===== config.mk =====
export PLATFORM = ihp-sg13g2
export DESIGN_NAME = load_store_unit_flat
export DESIGN_NICKNAME = d
export VERILOG_FILES = /design/src/rtl/lsu_pkg.sv /design/src/rtl/lsu_if.sv /design/src/rtl/lsu_lane_align.sv /design/src/rtl/load_store_unit.sv /design/src/flat_wrapper.sv
export SDC_FILE = /design/constraint.sdc
export NUM_CORES = 1
export LEC_CHECK = 0
export BUFFER_PORTS_ARGS = -buffer_cell sg13g2_buf_2
export CORE_MARGIN = 20
export CORE_UTILIZATION = 45
export CTS_BUF_LIST = sg13g2_buf_4
export CTS_CLUSTER_SIZE = 5
export DETAILED_ROUTE_END_ITERATION = 10
export HOLD_SLACK_MARGIN = 0.02
export PLACE_DENSITY_LB_ADDON = 0.08
export SLEW_MARGIN = 20
export SYNTH_ARGS = -nofsm -noshare
export SYNTH_HDL_FRONTEND = slang
export SYNTH_HIERARCHICAL = 1
export SYNTH_SLANG_ARGS = --single-unit

===== constraint.sdc =====
create_clock -name clk -period 3.6 [get_ports clk]
set_clock_uncertainty 0.05 [all_clocks]
set_input_delay 0.36 -clock clk [delete_from_list [all_inputs] [get_ports clk]]
set_output_delay 0.36 -clock clk [all_outputs]
set_load 0.02 [all_outputs]

===== src/rtl/lsu_pkg.sv =====
// Shared types for the load/store unit: access-size encodings, FSM states
// and the byte-lane mask helper used by the lane aligner.
package lsu_pkg;

  typedef enum logic [1:0] {
    SZ_BYTE = 2'b00,
    SZ_HALF = 2'b01,
    SZ_WORD = 2'b10,
    SZ_RSVD = 2'b11
  } size_e;

  typedef enum logic [2:0] {
    IDLE     = 3'd0,
    RD_ISSUE = 3'd1,
    RD_WAIT  = 3'd2,
    WR_ISSUE = 3'd3,
    RESP     = 3'd4
  } state_e;

  // Byte enables (little-endian) touched by an access of the given size.
  function automatic logic [3:0] lane_mask(input size_e size, input logic [1:0] addr_lo);
    case (size)
      SZ_BYTE: lane_mask = 4'b0001 << addr_lo;
      SZ_HALF: lane_mask = addr_lo[1] ? 4'b1100 : 4'b0011;
      default: lane_mask = 4'b1111;
    endcase
  endfunction

endpackage


===== src/rtl/lsu_if.sv =====
// Bus interfaces of the load/store unit: the execute-side request/response
// channel and the word-only data-memory channel.
interface lsu_req_if #(
  parameter int ADDR_W = 32,
  parameter int DATA_W = 32
);
  logic              req_valid;
  logic              req_ready;
  logic              req_we;
  logic [1:0]        req_size;
  logic              req_signed;
  logic [ADDR_W-1:0] req_addr;
  logic [DATA_W-1:0] req_wdata;
  logic              resp_valid;
  logic [DATA_W-1:0] resp_rdata;
  logic              resp_err;

  modport master (
    output req_valid, req_we, req_size, req_signed, req_addr, req_wdata,
    input  req_ready, resp_valid, resp_rdata, resp_err
  );

  modport slave (
    input  req_valid, req_we, req_size, req_signed, req_addr, req_wdata,
    output req_ready, resp_valid, resp_rdata, resp_err
  );
endinterface

interface lsu_mem_if #(
  parameter int ADDR_W = 32,
  parameter int DATA_W = 32
);
  logic              mem_read;
  logic              mem_write;
  logic [ADDR_W-1:0] mem_address;
  logic [DATA_W-1:0] mem_write_data;
  logic [DATA_W-1:0] mem_read_data;
  logic              mem_ready;

  modport master (
    output mem_read, mem_write, mem_address, mem_write_data,
    input  mem_read_data, mem_ready
  );

  modport slave (
    input  mem_read, mem_write, mem_address, mem_write_data,
    output mem_read_data, mem_ready
  );
endinterface


===== src/rtl/lsu_lane_align.sv =====
// Combinational lane handling for the load/store unit: extracts and
// sign/zero-extends a load from a memory word, and merges sub-word store
// data into a previously read word (read-modify-write).
module lsu_lane_align
  import lsu_pkg::*;
(
  input  size_e       size,
  input  logic        sign_ext,
  input  logic [1:0]  addr_lo,
  input  logic [31:0] rdata,
  input  logic [31:0] wdata,
  output logic [31:0] load_data,
  output logic [31:0] merged
);

  logic [31:0]        shifted;
  logic signed [7:0]  lo_byte;
  logic signed [15:0] lo_half;
  logic [31:0]        rep;
  logic [3:0]         mask;

  // Load path: shift the addressed lane(s) down to bit 0, then extend.
  always_comb begin
    shifted   = rdata >> {addr_lo, 3'b000};
    lo_byte   = shifted[7:0];
    lo_half   = shifted[15:0];
    load_data = rdata;
    case (size)
      SZ_BYTE: load_data = sign_ext ? {{24{lo_byte[7]}}, lo_byte} : {24'd0, lo_byte};
      SZ_HALF: load_data = sign_ext ? {{16{lo_half[15]}}, lo_half} : {16'd0, lo_half};
      default: load_data = rdata;
    endcase
  end

  // Store path: replicate store data across lanes, keep only addressed bytes.
  always_comb begin
    mask = lane_mask(size, addr_lo);
    case (size)
      SZ_BYTE: rep = {4{wdata[7:0]}};
      SZ_HALF: rep = {2{wdata[15:0]}};
      default: rep = wdata;
    endcase
    for (int i = 0; i < 4; i++) begin
      merged[i*8 +: 8] = mask[i] ? rep[i*8 +: 8] : rdata[i*8 +: 8];
    end
  end

endmodule


===== src/rtl/load_store_unit.sv =====
// Load/store unit: bridges one execute-stage request at a time onto a
// word-only data memory. Sub-word stores are done as read-modify-write.
// Optional feature: define LSU_MISALIGN_TRAP_EN to flag misaligned half/word
// accesses with resp_err instead of silently aligning them.
module load_store_unit
  import lsu_pkg::*;
#(
  parameter int ADDR_W = 32,
  parameter int DATA_W = 32
) (
  input  logic      clk,
  input  logic      reset_n,
  lsu_req_if.slave  req,
  lsu_mem_if.master mem
);

  state_e            state_q, state_d;
  logic [ADDR_W-1:0] addr_q, addr_n;
  size_e             size_q, size_n;
  logic              signed_q;
  logic              we_q;
  logic [DATA_W-1:0] wdata_q;
  logic [DATA_W-1:0] rdata_q;
  logic              err_n;
  logic              accept;
  logic [31:0]       load_ext;
  logic [31:0]       merged;
`ifdef LSU_MISALIGN_TRAP_EN
  logic              err_q;
`endif

  assign accept = req.req_valid && (state_q == IDLE);

  // Decode the incoming request: normalise size, then trap or align.
  always_comb begin
    size_n = (size_e'(req.req_size) == SZ_RSVD) ? SZ_WORD : size_e'(req.req_size);
    addr_n = req.req_addr;
    err_n  = 1'b0;
`ifdef LSU_MISALIGN_TRAP_EN
    err_n  = ((size_n == SZ_HALF) && req.req_addr[0]) ||
             ((size_n == SZ_WORD) && (req.req_addr[1:0] != 2'b00));
`else
    if (size_n == SZ_HALF) addr_n[0]   = 1'b0;
    if (size_n == SZ_WORD) addr_n[1:0] = 2'b00;
`endif
  end

  lsu_lane_align u_align (
    .size      (size_q),
    .sign_ext  (signed_q),
    .addr_lo   (addr_q[1:0]),
    .rdata     (mem.mem_read_data),
    .wdata     (wdata_q),
    .load_data (load_ext),
    .merged    (merged)
  );

  // State register.
  always_ff @(posedge clk or negedge reset_n) begin
    if (!reset_n) state_q <= IDLE;
    else          state_q <= state_d;
  end

  // Request latch on accept; read data captured in RD_WAIT into either the
  // load result or the merged RMW write word.
  always_ff @(posedge clk or negedge reset_n) begin
    if (!reset_n) begin
      addr_q   <= '0;
      size_q   <= SZ_BYTE;
      signed_q <= 1'b0;
      we_q     <= 1'b0;
      wdata_q  <= '0;
      rdata_q  <= '0;
`ifdef LSU_MISALIGN_TRAP_EN
      err_q    <= 1'b0;
`endif
    end else begin
      if (accept) begin
        addr_q   <= addr_n;
        size_q   <= size_n;
        signed_q <= req.req_signed;
        we_q     <= req.req_we;
        wdata_q  <= req.req_wdata;
        rdata_q  <= '0;
`ifdef LSU_MISALIGN_TRAP_EN
        err_q    <= err_n;
`endif
      end else if (state_q == RD_WAIT) begin
        if (we_q) wdata_q <= merged;
        else      rdata_q <= load_ext;
      end
    end
  end

  // Next-state and output decode.
  always_comb begin
    state_d            = state_q;
    req.req_ready      = 1'b0;
    req.resp_valid     = 1'b0;
    req.resp_rdata     = '0;
    req.resp_err       = 1'b0;
    mem.mem_read       = 1'b0;
    mem.mem_write      = 1'b0;
    mem.mem_address    = {addr_q[ADDR_W-1:2], 2'b00};
    mem.mem_write_data = wdata_q;
    case (state_q)
      IDLE: begin
        req.req_ready = 1'b1;
        if (req.req_valid) begin
          if (err_n)                                 state_d = RESP;
          else if (req.req_we && size_n == SZ_WORD)  state_d = WR_ISSUE;
          else                                       state_d = RD_ISSUE;
        end
      end
      RD_ISSUE: begin
        mem.mem_read = mem.mem_ready;
        if (mem.mem_ready) state_d = RD_WAIT;
      end
      RD_WAIT: state_d = we_q ? WR_ISSUE : RESP;
      WR_ISSUE: begin
        mem.mem_write = mem.mem_ready;
        if (mem.mem_ready) state_d = RESP;
      end
      RESP: begin
        req.resp_valid = 1'b1;
        req.resp_rdata = rdata_q;
`ifdef LSU_MISALIGN_TRAP_EN
        req.resp_err   = err_q;
`endif
        state_d        = IDLE;
      end
      default: state_d = IDLE;
    endcase
  end

endmodule

===== src/flat_wrapper.sv =====
// flat-port wrapper written by rule: the top's interface ports become plain ports
module load_store_unit_flat import lsu_pkg::*;
#(
  parameter int ADDR_W = 32,
  parameter int DATA_W = 32
)
  (clk, reset_n, req_req_valid, req_req_we, req_req_size, req_req_signed, req_req_addr, req_req_wdata, req_req_ready, req_resp_valid, req_resp_rdata, req_resp_err, mem_mem_read, mem_mem_write, mem_mem_address, mem_mem_write_data, mem_mem_read_data, mem_mem_ready);
  lsu_req_if #(.ADDR_W(ADDR_W), .DATA_W(DATA_W)) req_i ();
  lsu_mem_if #(.ADDR_W(ADDR_W), .DATA_W(DATA_W)) mem_i ();
  input  logic clk;
  input  logic reset_n;
  input wire logic [$bits(req_i.req_valid)-1:0] req_req_valid;
  input wire logic [$bits(req_i.req_we)-1:0] req_req_we;
  input wire logic [$bits(req_i.req_size)-1:0] req_req_size;
  input wire logic [$bits(req_i.req_signed)-1:0] req_req_signed;
  input wire logic [$bits(req_i.req_addr)-1:0] req_req_addr;
  input wire logic [$bits(req_i.req_wdata)-1:0] req_req_wdata;
  output wire logic [$bits(req_i.req_ready)-1:0] req_req_ready;
  output wire logic [$bits(req_i.resp_valid)-1:0] req_resp_valid;
  output wire logic [$bits(req_i.resp_rdata)-1:0] req_resp_rdata;
  output wire logic [$bits(req_i.resp_err)-1:0] req_resp_err;
  output wire logic [$bits(mem_i.mem_read)-1:0] mem_mem_read;
  output wire logic [$bits(mem_i.mem_write)-1:0] mem_mem_write;
  output wire logic [$bits(mem_i.mem_address)-1:0] mem_mem_address;
  output wire logic [$bits(mem_i.mem_write_data)-1:0] mem_mem_write_data;
  input wire logic [$bits(mem_i.mem_read_data)-1:0] mem_mem_read_data;
  input wire logic [$bits(mem_i.mem_ready)-1:0] mem_mem_ready;
  assign req_i.req_valid = req_req_valid;
  assign req_i.req_we = req_req_we;
  assign req_i.req_size = req_req_size;
  assign req_i.req_signed = req_req_signed;
  assign req_i.req_addr = req_req_addr;
  assign req_i.req_wdata = req_req_wdata;
  assign req_req_ready = req_i.req_ready;
  assign req_resp_valid = req_i.resp_valid;
  assign req_resp_rdata = req_i.resp_rdata;
  assign req_resp_err = req_i.resp_err;
  assign mem_mem_read = mem_i.mem_read;
  assign mem_mem_write = mem_i.mem_write;
  assign mem_mem_address = mem_i.mem_address;
  assign mem_mem_write_data = mem_i.mem_write_data;
  assign mem_i.mem_read_data = mem_mem_read_data;
  assign mem_i.mem_ready = mem_mem_ready;
  load_store_unit #(.ADDR_W(ADDR_W), .DATA_W(DATA_W)) u_core (.clk(clk), .reset_n(reset_n), .req(req_i), .mem(mem_i));
endmodule

Yosys cells after proc, flatten, opt, wreduce, memory -nomap -nowiden
Index checks and enable logic that the tools add are counted. W data, S select, Z words.

Flip-flop bits (word level): 103. Bits in latches: 0. RAM bits: 0. ROM bits: 0. Bits of input ports: 104. Output and inout port bits: 101. Memories kept: 0.

Add/subtract/negate cells: 0. Multipliers: 0. Div/mod/pow operators: 0. Order comparisons: 0. Equal/unequal tests: 17. Shift operators: 2. Muxes and demuxes: 30. Bitwise logic cells: 0. Reductions and logical operators: 12.

Operators by type and width (number): $mux W32 (9); $pmux W32 S2 (2); $mux W8 (4); $shr A32 B5 Y16 (1); $mux W3 (4); $pmux W3 S4 (1); $reduce_and A3 Y1 (4); $ne A2 B2 Y1 const B (4); $ne A4 B1 Y1 const B (2); $pmux W4 S2 (1); $eq A3 B2 Y1 const B (2); $mux W2 (3); $mux W1 (5); $eq A2 B1 Y1 const B (2); $eq A2 B2 Y1 const B (2); $mux W4 (1); $reduce_and A4 Y1 (1); $reduce_bool A2 Y1 (2); $shl A1 B2 Y4 const A (1); $eq A3 B1 Y1 const B (1); $eq A3 B3 Y1 const B (1); $logic_not A3 Y1 (1); $ne A3 B1 Y1 const B (1); $ne A3 B2 Y1 const B (1); 4 further kinds (5).

Logic depth before layout (Yosys ltp)
Gate-level depths: netlist (run 1).

Word-level depth: 7. Mapped depth: 9. Gate-level depth less buffers: 6.

Hierarchy
Netlist (run 1), hierarchy kept.

Modules (own cells, without submodules): load_store_unit (times used 1, cells an instance 390, area an instance 8796.2 sq um, sequential area each 5045.8 sq um); lsu_lane_align (times used 1, cells an instance 204, area an instance 2372.1 sq um, sequential area each 0.0 sq um).

Worst setup path after synthesis (run 1)
OpenSTA, ideal clock, no wires.

Path kind: input-to-reg. Start point: input mem_mem_read_data[15]. End point: register u_core.rdata_q[10]. Setup time: 0.119 ns. Arrival: 1.158 ns. Setup slack: 2.273 ns. Stages on the path: 6. Buffers on the path: 0. Cells stage by stage: mux2_2 -> a221oi_1 -> a21oi_1 -> mux2_1 -> and2_1 -> a21o_1.

Longest elaborated chain between the ends: 6.

RTL lines: start, declared (RTL line flat_wrapper.sv:26) `input wire logic [$bits(mem_i.mem_read_data)-1:0] mem_mem_read_data;`; $shr A32 B5 Y16 (RTL line lsu_lane_align.sv:24) `shifted = rdata >> {addr_lo, 3'b000};`; $mux W32 (RTL line lsu_lane_align.sv:29) `SZ_BYTE: load_data = sign_ext ? {{24{lo_byte[7]}}, lo_byte} : {24'd0, lo_byte};`; $pmux W32 S2 (RTL line lsu_lane_align.sv:28) `case (size)`; net u_core.load_ext[10] (RTL line load_store_unit.sv:26) `logic [31:0] load_ext;`; $mux W32 (RTL line load_store_unit.sv:89) `if (we_q) wdata_q <= merged;`; $mux W32 (RTL line load_store_unit.sv:88) `end else if (state_q == RD_WAIT) begin`; $mux W32 (RTL line load_store_unit.sv:78) `if (accept) begin`; end signal, assigned (RTL line load_store_unit.sv:90) `else rdata_q <= load_ext;`; end, declared (RTL line load_store_unit.sv:23) `logic [DATA_W-1:0] rdata_q;`.

The timed path passes the listed nets, and every way through them passes these cells. The select of a mux whose other input is x is not followed. A chain may end at the register's enable or synchronous reset.

Worst setup path after layout (run 1)
Start point: register u_core.state_q[2]. End point: output req_resp_rdata[14].

Longest elaborated chain between the ends: 2.

RTL lines: start, declared (RTL line load_store_unit.sv:17) `state_e state_q, state_d;`; start signal, assigned (RTL line load_store_unit.sv:61) `else state_q <= state_d;`; $eq A3 B3 Y1 (RTL line load_store_unit.sv:106) `case (state_q)`; $mux W32 (RTL line load_store_unit.sv:106); end, declared (RTL line flat_wrapper.sv:20) `output wire logic [$bits(req_i.resp_rdata)-1:0] req_resp_rdata;`.

No other way between the ends.

==> summary.md, run 1 <==
| Metric | Value |
|---|---|
| Metal3 routed WL | 12750 um |
| FILL cells | between 1000 and 1500 |
| Routed wire per std cell | 33.99 um |
| Final Wtd Congestion | roughly 0.60 |
| Slew HR | 0.7915 |
| CTS root buffer | buf_4 |
| Cts hold-fix bufs | 0 |
| Gate power share | 0.450 |
| First-pass GRT wire length | between 40000 and 50000 um |
| RSZ-0062 raised after global routing | no |
| Final Max Tran Viols | 0 |
| Max-fanout violation count | 1 |
| Die ar. | between 30000 and 40000 um2 |
| Pint | between 3 and 4 mW |
| Worst-Margin Slew | 522.9 ps |
| Final min period | 2012 ps |
| HP Class | in -> reg |
| GRT overflow | 0 |
| Top-area cell type share of the netlist area | 0.4518 |
| Worst skew pair latency | ~310 ps |
| Largest net degree at the start of global routing | 17 |
| Number of DRC markers in iteration 0 | between 200 and 300 |
| WHS | about 180 ps |
| Vias post-DR | between 5000 and 6000 |
| Area of the multi-input gates | 5282 um2 |
| Main synth FF type | dfrbpq_1 |
| Die Ht | between 150 and 200 um |
| CTS max path bufs | 2 |
| Switching share of power | 0.3105 |
| Part of the cycle the worst path needs | 0.5590 |
| Share of cells above drive strength 1 | 0.2792 |
| Syn_area_per_cell | 18.80 um2 |
| Total CTS buffers | 17 |
| Commonest cells post-synth | mux2_1 (141), dfrbpq_1 (103), and2_1 (67), a21o_1 (51), buf_1 (50) |
| Register area | roughly 5000 um2 |
| Antenna diodes | 0 |
| P_leak | between 700 and 800 nW |
| Mapped cell area | ~11000 um2 |
| # Post-CTS Setup Buffers | 0 |
| Detailed placer's ending HPWL | about 23000 um |
| Tapcells | 0 |
| Count leader, synth | mux2_1 |
| Metal4 wire length | ~700 um |
| Nets | 910 |
| Initial antenna violation count | 0 |
| Mux cell area share after synthesis | 0.2343 |
| Share of power burned in registers | 0.472 |
| DRC | 0 |
| Peak Freq | approximately 0.50 GHz |
| Area Overhead vs Synth | 16.18% |
| Sequential element share of the synthesized area | 0.4518 |
| Simple logic cell fraction of the synthesized area | 0.09991 |
| Core area | ~24000 um2 |
| # H-tree levels | 4 |
| Yosys warns | 5 |
| Largest family of logic cells by synthesized area | multiplexers |
| DR pass1 iterations | 4 |
| Clk sink count | 103 |
| Critical Path Fanout Max | 8 |
| TNS Setup | 0 ps |
| #FFs+latches synth | approximately 100 |
| Vias in the first global route | roughly 5300 |
| I/O pin total | slightly above 200 |
| Clock-pin transition on the worst setup and hold timing paths | approximately 60 ps |
| Clock share of power | 0.078 |
| Crit path kind | reg -> out |
| Row cnt | 40 |
| Final setup violation count | 0 |
| Xor/xnor share of the synthesized area | 0 |
| Vias per cell | between 6 and 7 |
| Initial Util | 0.4706 |
| Fin. Hold Viols | 0 |
| Peak supply drop | around 0.0047 V |
| PwrDens | ~420 nW/um2 |
| Final WL | around 28000 um |
| Port buffer count | roughly 200 |
| Crit path DAT | around 1600 ps |
| Die Span X | between 150 and 200 um |
| Leading area contributor after synthesis | dfrbpq_1 |
| Mapped Cells | 594 |
| Wl on Metal2 | ~14000 um |
| Max_cap viols | 0 |
| Area contributors post-synth | dfrbpq_1 (45%), mux2_1 (23%), a21o_1 (5.8%) |
| Overall routing resource usage | 0.09311 |
| Final ANT Viol Nets | 0 |
| Failing checks | fanout limit |
| Worst Setup Start Kind | flip-flop |
| Complex-gate fraction of the synthesized area | 0.1386 |
| Post-synth cell types | 28 |
| CP required | about 3200 ps |
| Post-cts resize count | 0 |
| TritonCTS clock tree | built |
| Crit. End Element | primary output |
| Switching Power | 1.708 mW |
| Status | finished with violations |
## final timing paths
kind                                     from                             to  slack [ps]  depth (start not counted)
setup / recovery            u_core/state_q[2]             req_resp_rdata[14]        1590                          7
hold / removal                  mem_mem_ready              u_core/state_q[1]         180                          2
setup reg to reg            u_core/state_q[1]  u_core/mem.mem_write_data[18]        1850                          6
hold reg to reg            u_core/rdata_q[14]             u_core/rdata_q[14]         260                          1
max in group asynchronous             reset_n              u_core/addr_q[20]        2340                          5
min in group asynchronous             reset_n             u_core/rdata_q[31]         260                          1
## cell type report
| cell class | count | area share |
|---|---|---|
| multi-input combinational | 408 | 0.4070 |
| sequential | 103 | 0.3888 |
| timing repair buffer | 265 | 0.1763 |
| clock buffer | 17 | 0.01902 |
| clock inverter | 9 | 0.003775 |
| inverter | 8 | 0.003356 |
| tie | 3 | 0.001678 |
## worst max-delay path: stages, from the launching register on
cell and delay, ps:
dfrbpq_1 240, inv_1 90, nor3_2 230, buf_1 190, buf_1 160, buf_1 160
and2_1 120, buf_2 100
## metal layers
metal	part of all wire	up-vias	global-route usage
Metal5	0	-	0
Metal4	0.025	0	0
Metal3	0.46	114	0.1535
Metal2	0.51	2338	0.2270
Metal1	-	2574	-
## placed cells by master, fill, tap and decap left out
| cell type | n |
|---|---|
| nor3_2 | 3 |
| dfrbpq_1 | 103 |
| a22oi_1 | 30 |
| a21oi_1 | 34 |
| mux2_2 | 1 |
| nand2_2 | 2 |
| tielo | 3 |
| nand3_1 | 2 |
| or2_1 | 2 |
| a221oi_1 | 2 |
| nor4_1 | 1 |
| nand2b_1 | 6 |
| buf_4 | 17 |
| o21ai_1 | 23 |
| a21o_1 | 51 |
| nor2b_1 | 20 |
| a21oi_2 | 2 |
| nor2_1 | 13 |
| nor2_2 | 1 |
| inv_1 | 17 |
| buf_1 | 64 |
| and2_1 | 67 |
| mux4_1 | 1 |
| nand3b_1 | 1 |
| buf_2 | 201 |
| mux2_1 | 141 |
| nand2_1 | 5 |
## cells by family after synthesis
logic type,after synthesis
compound gates,142
flops,103
mux,143
other cells,1
buf+inv,82
simple gates,123
## power groups by stage
stage,Sequential (mW),Clock [mW],Combinational (mW)
4_1_cts,2.61,0.443,2.49
3_3_place_gp,2.61,0,2.45
6_report,2.60,0.428,2.48
5_1_grt,2.66,0.482,2.68
3_5_place_dp,2.63,0,2.48
2_1_floorplan,2.62,0,1.88
## flip-flops by register name, indices dropped and copies added (netlist names)
signal                     flops
u_core/addr_q                 32
u_core/mem.mem_write_data     32
u_core/state_q                 3
u_core/we_q                    1
u_core/signed_q                1
u_core/size_q                  2
u_core/rdata_q                32
## metrics by stage
step           std cells  cell area [um2]    util  setup WS [ps]  power (mW)
6_report             813            12980  0.5468           1588       5.500
5_1_grt              813            12980  0.5468           1373       5.814
4_1_cts              813            12980  0.5468           1554       5.537
3_5_place_dp         787            12680  0.5343           1751       5.107
3_3_place_gp         787            12680  0.5343           1790       5.064
2_1_floorplan        596            11180       -           2273       4.498
No activity file was read; power rests on OpenSTA's default activity.
==> run 2, diff against run 1 <==
- ABC_AREA: not set -> 1
- clock period: 3.6 -> 2.1 ns (I/O delays scaled with it)
==> run 2 against run 1 <==
Compared with the run above:
- the flow still finishes with violations (fanout limit)
- total power up 63%
- core utilization increased by 0.73 points
- sequential power grew 61%
- setup slack worse by 1300 ps
- sequential share of layout area fell by 3.8 points
- final area is 11% higher
- combinational power rose by 62%
- count of clock-buffer cells in the layout unchanged
- synthesized cell count increased by 54%
- die area rose by 6.5%
- critical path type unchanged
- largest power group unchanged
- highest routed layer is now Metal5
==> summary.md, run 2 <==
| Metric | Value |
|---|---|
| CTS max path bufs | 2 (unchanged) |
| Reg-to-Reg Start | u_core/state_q[0] |
| Final setup violation count | 0 (unchanged) |
| Failing checks | fanout limit |
| Hold path startpoint | req_req_addr[6] |
| Vias in the first global route | 6767 (+28%) |
| Critical Path Fanout Max | 8 (unchanged) |
| Leading area contributor after synthesis | dfrbpq_1 |
| R2R Setup Slk | 520 ps (-1330 ps) |
| Count leader, synth | nand2_1 |
| Detailed placer's ending HPWL | 25930 um (+13%) |
| Final Wtd Congestion | 0.5752 (-3.6%) |
| Initial antenna violation count | 0 (unchanged) |
| CP Launch Point | u_core/state_q[1] |
| Worst skew pair latency | 300 ps (about the same) |
| Commonest cells post-synth | nand2_1 (224), inv_1 (116), dfrbpq_1 (103), o21ai_1 (95), nand3_1 (89) |
| Switching Power | 3.228 mW (+89%) |
| Clock-pin transition on the worst setup and hold timing paths | 60 ps (about the same) |
| Most frequent cells in the layout | nand2_1 (224), buf_2 (201), inv_1 (125) |
| Core area | 25990 um2 (+9.5%) |
| Crit path DAT | 1510 ps (-90 ps) |
| # Post-CTS Setup Buffers | 0 (unchanged) |
| Mapped Cells | 912 (+54%) |
| Die Ht | 203.9 um (+3.2%) |
| DRC | 0 (unchanged) |
| Port buffer count | 201 (unchanged) |
| P_leak | 776.2 nW (+4.0%) |
| Post-synth cell types | 24 (-14%) |
| PwrDens | 622.6 nW/um2 (+47%) |
| Slew HR | 0.8156 (+0.02414) |
| Part of the cycle the worst path needs | 0.8435 |
| Final ANT Viol Nets | 0 (unchanged) |
| R2r endpoint | u_core/mem.mem_write_data[26] |
| Vias post-DR | 6542 (+30%) |
| Area contributors post-synth | dfrbpq_1 (42%), nand2_1 (13%), o21ai_1 (7.1%) |
| Fin. Hold Viols | 0 (unchanged) |
| TNS Setup | 0 ps (unchanged) |
| Max_cap viols | 0 (unchanged) |
| RSZ-0062 raised after global routing | no |
| Switching share of power | 0.3601 (+0.04960) |
| Crit. End Element | primary output |
| First-pass GRT wire length | 46070 um (+15%) |
| Core Util, Final | 0.5540 (+0.007254) |
| Die Span X | 203.9 um (+3.2%) |
| FILL cells | 1611 (+20%) |
| Peak Freq | around 0.56 GHz |
| HP Class | in -> reg |
| Initial Util | 0.4649 (-0.005693) |
| Most common cell after layout, fill and taps aside | nand2_1 |
| Max-fanout violation count | 1 (unchanged) |
| Pint | 5.735 mW (+51%) |
| Share of power burned in registers | 0.467 (-0.005) |
| Overall routing resource usage | 0.09760 (+0.004485) |
| Gate power share | 0.449 (about the same) |
| Syn_area_per_cell | 13.25 um2 (-30%) |
| Die ar. | 41560 um2 (+6.5%) |
| Mapped cell area | 12080 um2 (+8.2%) |
| Area Overhead vs Synth | 19.16% |
| FF-to-FF path depth | 7 (+1) |
| Final Max Tran Viols | 0 (unchanged) |
| DR pass1 iterations | 4 (unchanged) |
| Worst-Margin Slew | 462.4 ps (-60.52 ps) |
| Nets | 1282 (+41%) |
| Clock share of power | 0.084 (+0.006) |
| Final WL | 31450 um (+14%) |
| I/O pin total | 205 (unchanged) |
| Main synth FF type | dfrbpq_1 |
| Sequential element share of the synthesized area | 0.4176 (-0.03417) |
| Status | finished with violations |
| Share of cells above drive strength 1 | 0.1992 (-0.08006) |
| TritonCTS clock tree | built |
| Number of DRC markers in iteration 0 | 346 (+24%) |
| Top-area cell type share of the netlist area | 0.4176 (-0.03417) |
| Antenna diodes | 0 (unchanged) |
| GRT overflow | 0 (unchanged) |
| Worst Setup Start Kind | flip-flop |
| Vias per cell | 5.521 (-11%) |
| CP required | 1840 ps (-1350 ps) |
| Yosys warns | 5 (unchanged) |
| Clk sink count | 103 (unchanged) |
| CTS root buffer | buf_4 |
| Peak supply drop | 0.01476 V (+210%) |
| Largest net degree at the start of global routing | 17 (unchanged) |
| # H-tree levels | 4 (unchanged) |
| Crit path kind | reg -> out |
| CP endpoint | req_resp_rdata[30] |
| Total CTS buffers | 17 (unchanged) |
| Row cnt | 42 (+5.0%) |
| Routed wire per std cell | 26.54 um (-22%) |
| #FFs+latches synth | 103 (unchanged) |
| Final min period | around 1800 ps |
| Post-cts resize count | 0 (unchanged) |
| Tapcells | 0 (unchanged) |
==> run 2: stage by stage <==
stage                     cell area (um2)  worst slack [ps]  power, mW  hold WS, ps  cells
after floorplan                     12100             879.3      7.211        229.5    914
after global placement              13630             508.6      8.185        229.6   1130
after detailed placement            13630             497.8      8.211        232.8   1130
after CTS                           13940             263.1      8.959        22.20   1157
after global routing                14400             108.3      9.569        21.31   1185
final                               14400             328.6      8.964        45.39   1185
==> run 2: cells by family (layout without fill, tap and decap cells) <==
logic type / count (synthesis) / after routing / synth area share
and+or+nand+nor: 453 / 453 / 0.3056
AOI/OAI and AO/OA: 107 / 107 / 0.08079
muxes: 33 / 33 / 0.04956
DFF: 103 / 103 / 0.4176
other: 1 / 3 / 0.0006007
buffers and inverters: 215 / 486 / 0.1458
==> run 2: layer usage <==
metal,wire length [um],GRT usage
Metal2,15440,0.2242
Metal5,3,0
Metal4,1001,0.002118
Metal3,15010,0.1698
==> run 2: how the worst min path moves through the flow <==
stage                    endpoint  slack, ps  cells past startpoint
2_1_floorplan  u_core/rdata_q[10]        230                      2
3_3_place_gp     u_core/addr_q[0]        230                      2
3_5_place_dp     u_core/addr_q[0]        230                      2
4_1_cts          u_core/addr_q[5]         20                      2
5_1_grt         u_core/addr_q[22]         20                      2
6_report         u_core/addr_q[6]         50                      2
==> run 2: what timing repair did <==
item	in CTS	in global routing
endpoints found under the hold margin	1	28
hold buffers	1	28
endpoints found under the setup margin	0	0
==> run 2: layout make-up <==
| class | instances | area [um2] | area share |
|---|---|---|---|
| tie cells | 3 | 21.77 | 0.001512 |
| repair buffers | 337 | 3074 | 0.2135 |
| flip-flops and latches | 103 | 5046 | 0.3505 |
| clock inverters | 9 | 48.99 | 0.003403 |
| multi-input cells | 593 | 5267 | 0.3658 |
| clock buffers | 17 | 246.8 | 0.01714 |
| inverters | 123 | 693.1 | 0.04814 |
==> run 2: power by group through the flow <==
stage	combinational [mW]	clock, mW	sequential, mW
global route	4.48	0.839	4.25
floorplan	2.97	0	4.24
finish	4.03	0.755	4.18
detailed placement	3.98	0	4.23
CTS	4.00	0.768	4.19
global placement	3.96	0	4.22
==> run 2: worst max-delay path, cell delays in order (launching register included) <==
cell and delay [ps]:
dfrbpq_1 250, nor3_1 310, inv_1 250, buf_1 190, nor2_1 80, buf_2 120
==> run 3, diff against run 2 <==
- clock period: 2.1 -> 1.6 ns (I/O delays scaled with it)
==> run 3 against run 2 <==
Compared with the run above:
- the run still ends with fanout limit unresolved
- register-to-register slack got worse by 340 ps
- global-route usage rose by 0.13 points
- count of clock-buffer cells in the layout did not move
- flip-flop and latch count did not move
- cell count rose by 1.8%
- routed wire length fell by 0.88%
==> summary.md, run 3 (synthesized netlist as in run 2, its figures left out) <==
| Metric | Value |
|---|---|
| Clk sink count | 103 (unchanged) |
| Max_cap viols | 0 (unchanged) |
| Crit path setup slack, layout | 161.5 ps (-167.1 ps) |
| First-pass GRT wire length | 46230 um (+0.35%) |
| Total CTS buffers | 17 (unchanged) |
| Peak supply drop | 0.04280 V (+190%) |
| PwrDens | 808.8 nW/um2 (+30%) |
| Layout Cells excl Fill | 1206 (+1.8%) |
| Most common cell after layout, fill and taps aside | nand2_1 |
| Most frequent cells in the layout | nand2_1 (224), buf_2 (210), inv_1 (123) |
| RSZ-0062 raised after global routing | no |
| Antenna diodes | 0 (unchanged) |
| Routed wire per std cell | 25.85 um (-2.6%) |
| Status | finished with violations |
| Worst Setup Start Kind | flip-flop |
| Vias per cell | 5.410 (-2.0%) |
| TritonCTS clock tree | built |
| Worst skew pair latency | 310 ps (about the same) |
| Initial Util | 0.4649 (unchanged) |
| Placed Cells incl. Taps | 1139 (+0.80%) |
| Vias in the first global route | 6911 (+2.1%) |
| I/O pin total | 205 (unchanged) |
| Share of cells above drive strength 1 | 0.2114 (+0.01229) |
| Nets | 1303 (+1.6%) |
| Failing checks | fanout limit |
| Final ANT Viol Nets | 0 (unchanged) |
| GRT overflow | 0 (unchanged) |
| CTS root buffer | buf_4 |
| WHS | 56.24 ps (+10.85 ps) |
| Max-fanout violation count | 1 (unchanged) |
| Largest net degree at the start of global routing | 17 (unchanged) |
| Fin. Hold Viols | 0 (unchanged) |
| Vias post-DR | 6525 (-0.26%) |
| Core area | 25990 um2 (unchanged) |
| Final WL | 31170 um (-0.88%) |
| Final Wtd Congestion | 0.5779 (+0.47%) |
| Final Max Tran Viols | 0 (unchanged) |
| TNS Setup | 0 ps (unchanged) |
| Crit path kind | reg -> out |
| FILL cells | 1547 (-4.0%) |
| CP required | 1390 ps (-450 ps) |
| P_leak | 772.6 nW (-0.46%) |
| CTS max path bufs | 2 (unchanged) |
| Tapcells | 0 (unchanged) |
| Worst-Margin Slew | 230.1 ps (-232.3 ps) |
| Number of DRC markers in iteration 0 | 276 (-20%) |
| HP Class | in -> reg |
| Initial antenna violation count | 0 (unchanged) |
| Crit. End Element | primary output |
| Slew HR | 0.9082 (+0.09264) |
| Overall routing resource usage | 0.09895 (+0.001347) |
| Final min period | between 1000 and 1500 ps |
| Die Ht | 203.9 um (unchanged) |
| Final setup violation count | 0 (unchanged) |
| Part of the cycle the worst path needs | 0.8990 |
| Die ar. | 41560 um2 (unchanged) |
| DR pass1 iterations | 7 (+3) |
| Row cnt | 42 (unchanged) |
| Detailed placer's ending HPWL | 25580 um (-1.3%) |
| Peak Freq | 0.6952 GHz |
| DRC | 0 (unchanged) |
| # H-tree levels | 4 (unchanged) |
| Pre-CTS WS | 174.4 ps (-323.4 ps) |
| Crit path DAT | 1230 ps (-280 ps) |
| Die Span X | 203.9 um (unchanged) |
| Clock-pin transition on the worst setup and hold timing paths | 60 ps (about the same) |
| Area Overhead vs Synth | 22.23% |
| Critical Path Fanout Max | 8 (unchanged) |
| Port buffer count | 201 (unchanged) |
[run 3: cell count changes in the layout (fill, tap and decap cells not counted), sizes merged]
cell	previous run	this run
buf	325	338
dlygate4sd3	29	37
[run 3: worst max-delay path, cell delays in order (launching register included)]
cell and delay (ps):
dfrbpq_1 260, nor3_2 210, inv_4 80, buf_2 90, buf_2 100, nor2_1 60, buf_2 120
[run 3: layer usage]
metal | global-route usage | up-vias | routed length, um
Metal5 | 0 | - | 24
Metal1 | - | 3530 | -
Metal2 | 0.2299 | 2888 | 15620
Metal4 | 0.002223 | 2 | 674
Metal3 | 0.1701 | 105 | 14850
[run 3: per-stage QoR]
stage / total power [mW] / cell area [um2] / utilization
floorplan: 9.464 / 12100 / -
detailed placement: 10.94 / 13820 / 0.5319
global route: 12.76 / 14770 / 0.5683
finish: 11.94 / 14770 / 0.5683
CTS: 11.99 / 14730 / 0.5669
global placement: 10.92 / 13810 / 0.5316
[run 3: what timing repair did]
action	CTS	global route
gates resized for setup	2	3
cloned	0	0
endpoints found under the hold margin	37	0
pin swaps	0	1
hold buffers	37	0
setup endpoints to repair	29	10
setup buffers	0	4
[run 3: cell type report]
| cell class | count | area (um2) | share of cell area |
|---|---|---|---|
| Clock buffer | 17 | 246.8 | 0.01671 |
| Multi-Input combinational cell | 593 | 5274 | 0.3572 |
| Tie cell | 3 | 21.77 | 0.001474 |
| Inverter | 123 | 700.4 | 0.04743 |
| Sequential cell | 103 | 5046 | 0.3417 |
| Timing Repair Buffer | 358 | 3429 | 0.2322 |
| Clock inverter | 9 | 48.99 | 0.003317 |
[run 3: power by group]
part / internal [mW] / switching (mW)
logic: 2.30 / 3.17
clock network: 0.406 / 0.570
registers: 5.01 / 0.493
[run 3: path summary, 6_finish.rpt]
path	startpoint	endpoint	slack, ps	cells past startpoint
worst max register to register	u_core/state_q[1]	u_core/addr_q[9]	180	6
worst max-delay path	u_core/state_q[1]	req_resp_rdata[2]	160	6
worst min register to register	u_core/rdata_q[30]	u_core/rdata_q[30]	250	2
worst min-delay path	mem_mem_ready	u_core/state_q[0]	60	4
max in group asynchronous	reset_n	u_core/mem.mem_write_data[23]	630	4
min in group asynchronous	reset_n	u_core/addr_q[27]	390	2
